### src/rtl/mode_sched.sv
// Frame-synchronous mode scheduler: button requests are shown immediately on the
// LEDs and committed to the pixel path only on a vs_i rising edge or while video is absent.
`timescale 1ns/1ps
module mode_sched #(
   parameter logic [2:0] RST_MODE = 3'd2,
   parameter int         TIMEOUT  = 4194304,
   parameter int         CW       = $clog2(TIMEOUT)
) (
   input  logic       clk_i,
   input  logic       rst_ni,
   input  logic       next_i,
   input  logic       flip_i,
   input  logic       bypass_i,
   input  logic       vs_i,
   output logic [2:0] mode_o,
   output logic [2:0] req_o,
   output logic [3:0] led_o,
   output logic       pending_o,
   output logic       apply_o,
   output logic       sig_o
);

   localparam logic [0:0]    ST_NOSIG = 1'b0;
   localparam logic [0:0]    ST_SIG   = 1'b1;
   localparam logic [2:0]    DIRECT   = 3'd0;
   localparam logic [CW-1:0] WD_LAST  = CW'(TIMEOUT - 1);

   function automatic logic [3:0] led_decode(input logic [2:0] m);
      logic [3:0] d;
      d[3] = m[0];
      for (int i = 0; i < 3; i++) begin
         d[i] = (m[2:1] == 2'(i + 1));
      end
      return d;
   endfunction

   logic [2:0]    req_reg, req_next;
   logic [2:0]    cur_reg, cur_next;
   logic          byp_reg, byp_next;
   logic          vs_reg;
   logic [CW-1:0] wd_reg, wd_next;
   logic [0:0]    state_reg, state_next;
   logic          rise, commit, changed;
   logic [2:0]    mode_next;
   logic          pending_next;

   always_comb begin
      req_next = req_reg;
      if (next_i) req_next[2:1] = req_reg[2:1] + 2'd1;
      if (flip_i) req_next[0]   = ~req_reg[0];
   end

   // Commit uses req_reg, so a request landing on the rise cycle waits for the next one.
   assign rise         = vs_i & ~vs_reg;
   assign commit       = (state_reg == ST_NOSIG) | rise;
   assign cur_next     = commit ? req_reg  : cur_reg;
   assign byp_next     = commit ? bypass_i : byp_reg;
   assign changed      = commit & ({bypass_i, req_reg} != {byp_reg, cur_reg});
   assign mode_next    = byp_next ? DIRECT : cur_next;
   assign pending_next = (req_next != cur_next) | (bypass_i != byp_next);

   always_comb begin
      state_next = state_reg;
      wd_next    = wd_reg;
      if (rise) begin
         state_next = ST_SIG;
         wd_next    = '0;
      end else if (state_reg == ST_SIG) begin
         if (wd_reg == WD_LAST) begin
            state_next = ST_NOSIG;
            wd_next    = '0;
         end else begin
            wd_next = wd_reg + CW'(1);
         end
      end
   end

   always_ff @(posedge clk_i or negedge rst_ni) begin
      if (!rst_ni) begin
         req_reg   <= RST_MODE;
         cur_reg   <= RST_MODE;
         byp_reg   <= 1'b0;
         vs_reg    <= 1'b0;
         wd_reg    <= '0;
         state_reg <= ST_NOSIG;
         mode_o    <= RST_MODE;
         led_o     <= led_decode(RST_MODE);
         pending_o <= 1'b0;
         apply_o   <= 1'b0;
      end else begin
         req_reg   <= req_next;
         cur_reg   <= cur_next;
         byp_reg   <= byp_next;
         vs_reg    <= vs_i;
         wd_reg    <= wd_next;
         state_reg <= state_next;
         mode_o    <= mode_next;
         led_o     <= led_decode(req_next);
         pending_o <= pending_next;
         apply_o   <= changed;
      end
   end

   assign req_o = req_reg;
   assign sig_o = (state_reg == ST_SIG);

endmodule

### config.mk
export PLATFORM = ihp-sg13g2
export DESIGN_NAME = mode_sched
export DESIGN_NICKNAME = d
export VERILOG_FILES = /design/src/rtl/mode_sched.sv
export SDC_FILE = /design/constraint.sdc
export NUM_CORES = 1
export LEC_CHECK = 0
export BUFFER_PORTS_ARGS = -buffer_cell sg13g2_buf_1
export CAP_MARGIN = 20
export CORE_UTILIZATION = 40
export DETAILED_ROUTE_END_ITERATION = 12
export RECOVER_POWER = 50
export SKIP_CTS_REPAIR_TIMING = 1
export SLEW_MARGIN = 20
export SYNTH_ARGS = -nofsm -noshare
export SYNTH_HDL_FRONTEND = slang
export SYNTH_SLANG_ARGS = --single-unit
### constraint.sdc
create_clock -name clk_i -period 2.37 [get_ports clk_i]
set_input_delay 0.711 -clock clk_i [delete_from_list [all_inputs] [get_ports clk_i]]
set_output_delay 0.711 -clock clk_i [all_outputs]
set_load 0.02 [all_outputs]
### After elaboration in Yosys (flattened, before gate mapping)

Index checks and enable logic that the tools add are counted.

* bits of input ports: 6
* word-level logic and storage cells: 38
* output and inout bits: 13
* register bits: 40

* muxes and demuxes: 11
* add/subtract/negate cells: 2
* reduce and logical (&&, ||, !) cells: 1
* equality and inequality tests: 7
* bitwise gates (word level): 7

Operators by type and width (count)
* 2-to-1 mux 22 bit: 3
* adder 22 x 1 -> 22 bit, second input constant: 1
* == test 22 bit, second input constant: 1
* 2-to-1 mux 3 bit: 2
* 2-to-1 mux 1 bit: 5
* == test 2 bit, second input constant: 2
* inequality test 4 bit: 1
* inequality test 3 bit: 1
* inverter 1 bit: 3
* adder 2 x 1 -> 2 bit, second input constant: 1
* bitwise AND 1 bit: 2
* == test 2 x 1 -> 1 bit, second input constant: 1
* 2-to-1 mux 2 bit: 1
* bitwise OR 1 bit: 2
* nonzero test 2 bit: 1
* inequality test 1 bit: 1

### Logic depth before layout (Yosys ltp)

Gate-level depths: netlist (run 1).

* word-level depth: 6
* depth in mapped cells: 6
* depth with buffers taken out: 5

### Worst setup path after synthesis (run 1)

No wires, ideal clock.

* kind: input-to-reg
* start: input port vs_i
* end: register pending_o
* path buffers: 1
* slack: 0.791 ns
* arrival time: 1.453 ns
* stages on the path: 6
* required time: 2.244 ns
* library setup time: 0.126 ns
* cell sequence: nor2b_1 > nand2b_1 > buf_1 > mux2_1 > xnor2_1 > nand3_1

* longest elaborated chain between the ends: 5
* elaborated cells on any way between the ends: 7
* those cells by class: 2 x eq/ne; 2 x mux; 3 x bitwise

RTL lines
* start, declared: line 14 `input logic vs_i,`
* bitwise AND 1 bit *: line 54 `assign rise = vs_i & ~vs_reg;`
* bitwise OR 1 bit *: line 55 `assign commit = (state_reg == ST_NOSIG) | rise;`
* 2-to-1 mux 3 bit or 2-to-1 mux 1 bit (tied branches): line 56, 57
* inequality test 3 bit or inequality test 1 bit (tied branches): line 60 `assign pending_next = (req_next != cur_next) | (bypass_i != byp_next);`
* bitwise OR 1 bit *: line 60
* via pending_next: line 45 `logic pending_next;`
* end signal, assigned: line 99 `pending_o <= pending_next;`
* end, declared: line 18 `output logic pending_o,`

Mark *: on every way through the listed nets, which the timed path passes. The rest lies on a longest branch.
A chain may end at the register's enable or synchronous reset.

### Final worst setup path (run 1)

* start: register state_reg (netlist: sig_o)
* end: output port sig_o

RTL lines
* start, declared: line 42 `logic [0:0] state_reg, state_next;`
* start signal, assigned: line 96 `state_reg <= state_next;`
* end, declared: line 20 `output logic sig_o`

No word-level cell between the ends.

==> results of run 1 <==
-- kinds of logic (layout without fill, tap and decap cells) --
| kind of cell | Yosys count | in the layout | share of synthesized area, % |
|---|---|---|---|
| and+or+nand+nor | 69 | 69 | 19.3 |
| DFF | 39 | 39 | 60.9 |
| xor gates and xnor gates | 30 | 30 | 13.9 |
| buffers and inverters | 12 | 47 | 2.43 |
| muxes | 4 | 4 | 2.31 |
| AOI/OAI and AO/OA | 3 | 3 | 1.16 |
-- through the flow --
stage               cells  utilization [%]
finish                192             45.2
floorplan             157                -
CTS                   192             45.2
global placement      182             43.4
detailed placement    182             43.4
global route          192             45.2
-- cell type report --
type                       count  area share, %
sequential                    39           55.3
multi-input combinational    106           33.3
timing repair buffer          30           6.31
clock buffer                   9           3.78
inverter                       7           1.10
clock inverter                 1          0.158
-- path summary, 6_finish.rpt --
path / startpoint / to / slack, ps
hold / removal: wd_reg[10] / wd_reg[10] / 320
hold reg to reg: wd_reg[10] / wd_reg[10] / 320
max in group asynchronous: rst_ni / wd_reg[14] / 1140
setup reg to reg: wd_reg[4] / wd_reg[20] / 1010
min in group asynchronous: rst_ni / cur_reg[2] / 720
setup / recovery: sig_o / sig_o / 860
-- metal layers --
metal   vias to the layer above  GRT usage, %
Metal3                       10          6.63
Metal2                      501          11.2
Metal1                      613             -
Metal5                        -             0
Metal4                        0        0.0919
-- placed cells by master (no fill, tap or decap), drive strengths merged --
| cell | synthesis | final |
|---|---|---|
| nand2b | 3 | 3 |
| and4 | 2 | 2 |
| nand2 | 9 | 9 |
| inv | 7 | 8 |
| or2 | 1 | 1 |
| nor2b | 4 | 4 |
| buf | 5 | 39 |
| o21ai | 1 | 1 |
| nand4 | 7 | 7 |
| nor4 | 1 | 1 |
| xor2 | 19 | 19 |
| a21o | 1 | 1 |
| and3 | 1 | 1 |
| nor2 | 24 | 24 |
| nand3 | 10 | 10 |
| mux2 | 4 | 4 |
| xnor2 | 11 | 11 |
| a221oi | 1 | 1 |
| nor3 | 3 | 3 |
| and2 | 4 | 4 |
| dfrbpq | 39 | 39 |
-- power breakdown --
part           switching [uW]  internal (uW)
clock                     139            140
sequential               58.5           1060
combinational             162            128
-- worst max-delay path, cell delays in order, from the launching register on --
cell      delay, ps
dfrbpq_1        250
buf_1           170
buf_1           160
==> results.toml, run 1 <==
[floorplan]
dieArea_sq_um = 15300
coreArea_sq_um = 7640
ios = 19
die_h_microns = 124
start_util_pct = 41.1
fp-row-count = 23
die_w_microns = 124
tap-cell-count = 0

[clock_network]
htreeDepth = 3
clockRootBuffer = "buf_4"
cts.sinks = 39
worstSkewPairLatency_ps = 220
cts_tree = "built"
clk_pin_slew_ps = 40
cts_buffer_depth = 2
cts_made_buffers = 9

[drt]
num_vias = 1124
wl_metal4_microns = 51
ant_nets = 0
firstDrtPassIters = 4
drt-metal2-wl_microns = 2480
post_drt_wl_per_cell_microns = 22.7
drc = 0
finalWirelength_microns = 4360
top_layer_used = "Metal4"
metal3_length_microns = 1830
via_per_inst = 5.85
drtIter0Drc = 26

[timing]
setup_violations = 0
drv_slew = 0
worst_pin_slew_ps = 259
fin_ws_ps = 855
drv_fanout = 0
slew_headroom_pct = 89.7
finalCritPeriodShare_pct = 63.9
fin_skew_ps = 5.16
max_freq_mhz = 660
fin_crit_ps = 1510
whs_ps = 318
rsz0062_at_grt = "false"
hold_viol_final = 0
tns_ps = 0

[place]
gp_congestion = 0.493
dp_slack_ps = 643
placed_area_sq_um = 3320
dpl.hpwl_microns = 3350
portBuffers = 18

[layout]
diodes = 0
area_delta_synth_final_pct = 10.1
num-nets-final = 199
register_area_sq_um = 1910
final_area_sq_um = 3450
fill_cells = 444
drive_gt1_share_pct = 5.21
multi_input_area_sq_um = 1150
largest_register_ffs = 22

[pwr]
vdd_drop_max_uv = 3190
power_uw = 1680
power_density_nw_per_um2 = 488
leakage_uw = 0.277

[critical_path]
crit_required_ps = 1660
timing_worst_setup_path_type = "reg -> out"
critPathMaxFanout = 7
worst_ep_arrival_time_ps = 800
end_kind = "output pin"
rr_worst_depth = 6
crit_path_start_kind = "register"

[synth]
netlist.area_leader.share_pct = 60.9
syn_inst = 157
synth.top_cells.by_count = "dfrbpq_1 (39), nor2_1 (24), xor2_1 (19)"
syn_avg_cell_area_sq_um = 20.0
synth_most_common_cell = "dfrbpq_1"
ys.flop_type = "dfrbpq_1"
synth.area.top_cells = "dfrbpq_1 (61%), xor2_1 (8.8%), nor2_1 (5.6%)"
ys_types = 22
syn-cell-area_sq_um = 3140
synth_fp_nets = 163
yosysSeqAreaShare_pct = 60.9
synth_warnings = 1
synth-seq-cells = 39
yosysTopAreaCell = "dfrbpq_1"

[global_route]
grt_max_degree = 9
antenna_found_initial = 0
grt_pass1_wl_microns = 7350
track_usage_pct = 4.34
first_global_vias = 1244
overflow = 0

[worst_hold_path]
min-delay-path-class = "reg -> reg"
hold_depth = 2

[job]
cap_violations = 0

[run_status]
status = "finished clean"
Note: power is estimated with default switching activity, not from simulation.
==> inputs of run 2 (changes only) <==
Clock period 2.37 ns to 1.25 ns, I/O delays scaled along.
==> run 2 against run 1 <==
  * Global-route usage barely moved
  * Worst setup slack got worse by 800 ps
  * Via count rose by 5.6%
  * Die area did not move
  * Combinational power rose by 97%
  * Sequential power rose by 88%
  * Critical path type is now reg -> reg
  * Critical endpoint is now wd_reg[15]
==> results.toml, run 2 (synthesized netlist as in run 1, its figures left out) <==
[layout]
final_util_pct = 46.4
num-nets-final = 211
drive_gt1_share_pct = 5.39
largest_register_ffs = 22
area_delta_synth_final_pct = 13.1
diodes = 0
final_cell_mix = "buf_1 (41), dfrbpq_1 (39), nor2_1 (24)"
final_area_sq_um = 3550
layout_commonest_cell = "buf_1"

[drt]
finalWirelength_microns = 4410
top_layer_used = "Metal4"
via_per_inst = 5.82
wl_metal4_microns = 71
drc = 0
num_vias = 1187
drt-metal2-wl_microns = 2460
post_drt_wl_per_cell_microns = 21.6
firstDrtPassIters = 4
drtIter0Drc = 63
metal3_length_microns = 1870
ant_nets = 0

[timing]
rsz0062_at_grt = "true"
drv_fanout = 0
fin_skew_ps = 3.96
setup_violations = 0
whs_ps = 251
drv_slew = 0
fin_ws_ps = 50.7
finalCritPeriodShare_pct = 95.9
slew_headroom_pct = 89.2
worst_pin_slew_ps = 272
hold_viol_final = 0
max_freq_mhz = 834
fin_crit_ps = 1200

[critical_path]
worst_ep_arrival_time_ps = 1300
crit_buf_inv = 2
max_stage_delay_ps = 230
path_cells = "nand4_1, nor4_2, buf_4, buf_1, nand3_1, xor2_1, nor2_1"
crit_path_start_kind = "register"
end_kind = "register"
cp_slowest_cell = "dfrbpq_1"
critPathMaxFanout = 7
crit_required_ps = 1350
cp_top_family = "simple AND/OR/NAND/NOR gates"
timing_worst_setup_path_type = "reg -> reg"

[clock_network]
worstSkewPairLatency_ps = 220
cts_made_buffers = 9
htreeDepth = 3
clk_pin_slew_ps = 40
clockRootBuffer = "buf_4"
cts.sinks = 39
cts_tree = "built"
cts_buffer_depth = 2

[floorplan]
tap-cell-count = 0
dieArea_sq_um = 15300
fp-row-count = 23
start_util_pct = 41.1
die_h_microns = 124
coreArea_sq_um = 7640
die_w_microns = 124
ios = 19

[place]
placed_area_sq_um = 3410
dpl.hpwl_microns = 3380
portBuffers = 18
dp_slack_ps = 11.7
gp_congestion = 0.495

[worst_hold_path]
min-delay-path-class = "in -> reg"

[global_route]
grt_pass1_wl_microns = 7420
track_usage_pct = 4.37
antenna_found_initial = 0
overflow = 0
grt_max_degree = 9
first_global_vias = 1259

[pwr]
power_uw = 3200
power_density_nw_per_um2 = 902
vdd_drop_max_uv = 5420
leakage_uw = 0.268

[job]
cap_violations = 0

[run_status]
status = "finished clean"
==> run 2: changes by cell type in the layout (fill, tap and decap cells not counted) <==
cell,delta
buf_1,+11
buf_4,+1
==> run 2: metrics by stage <==
step | setup TNS [ps] | instances
6_report | 0 | 204
2_1_floorplan | 0 | 157
5_1_grt | -79.6 | 204
4_1_cts | 0 | 202
3_5_place_dp | 0 | 192
3_3_place_gp | 0 | 192
==> run 2: cell type report <==
type | instances | area (sq um)
Clock buffer | 9 | 131
Sequential cell | 39 | 1910
Clock inverter | 1 | 5.44
Inverter | 7 | 38.1
Fill cell | 459 | 4090
Multi-Input combinational cell | 106 | 1150
Timing Repair Buffer | 42 | 312
==> run 2: layer usage <==
metal	global-route usage, %	vias to the layer above
Metal5	0	-
Metal4	0.0306	0
Metal3	6.66	18
Metal2	11.4	525
Metal1	-	644
==> run 2: where the power goes <==
| group | switching [uW] | internal [uW] |
|---|---|---|
| clock network | 257 | 266 |
| logic | 321 | 250 |
| registers | 102 | 2000 |
| total | 679 | 2520 |
==> run 2: worst paths after layout <==
check                             end  slack (ps)       start  cells past startpoint
min in group asynchronous  cur_reg[2]         380      rst_ni                      1
hold reg to reg            wd_reg[10]         330  wd_reg[10]                      2
setup / recovery           wd_reg[15]          50   wd_reg[8]                      7
setup reg to reg           wd_reg[15]          50   wd_reg[8]                      7
hold / removal                 vs_reg         250        vs_i                      1
max in group asynchronous  wd_reg[15]         350      rst_ni                      3
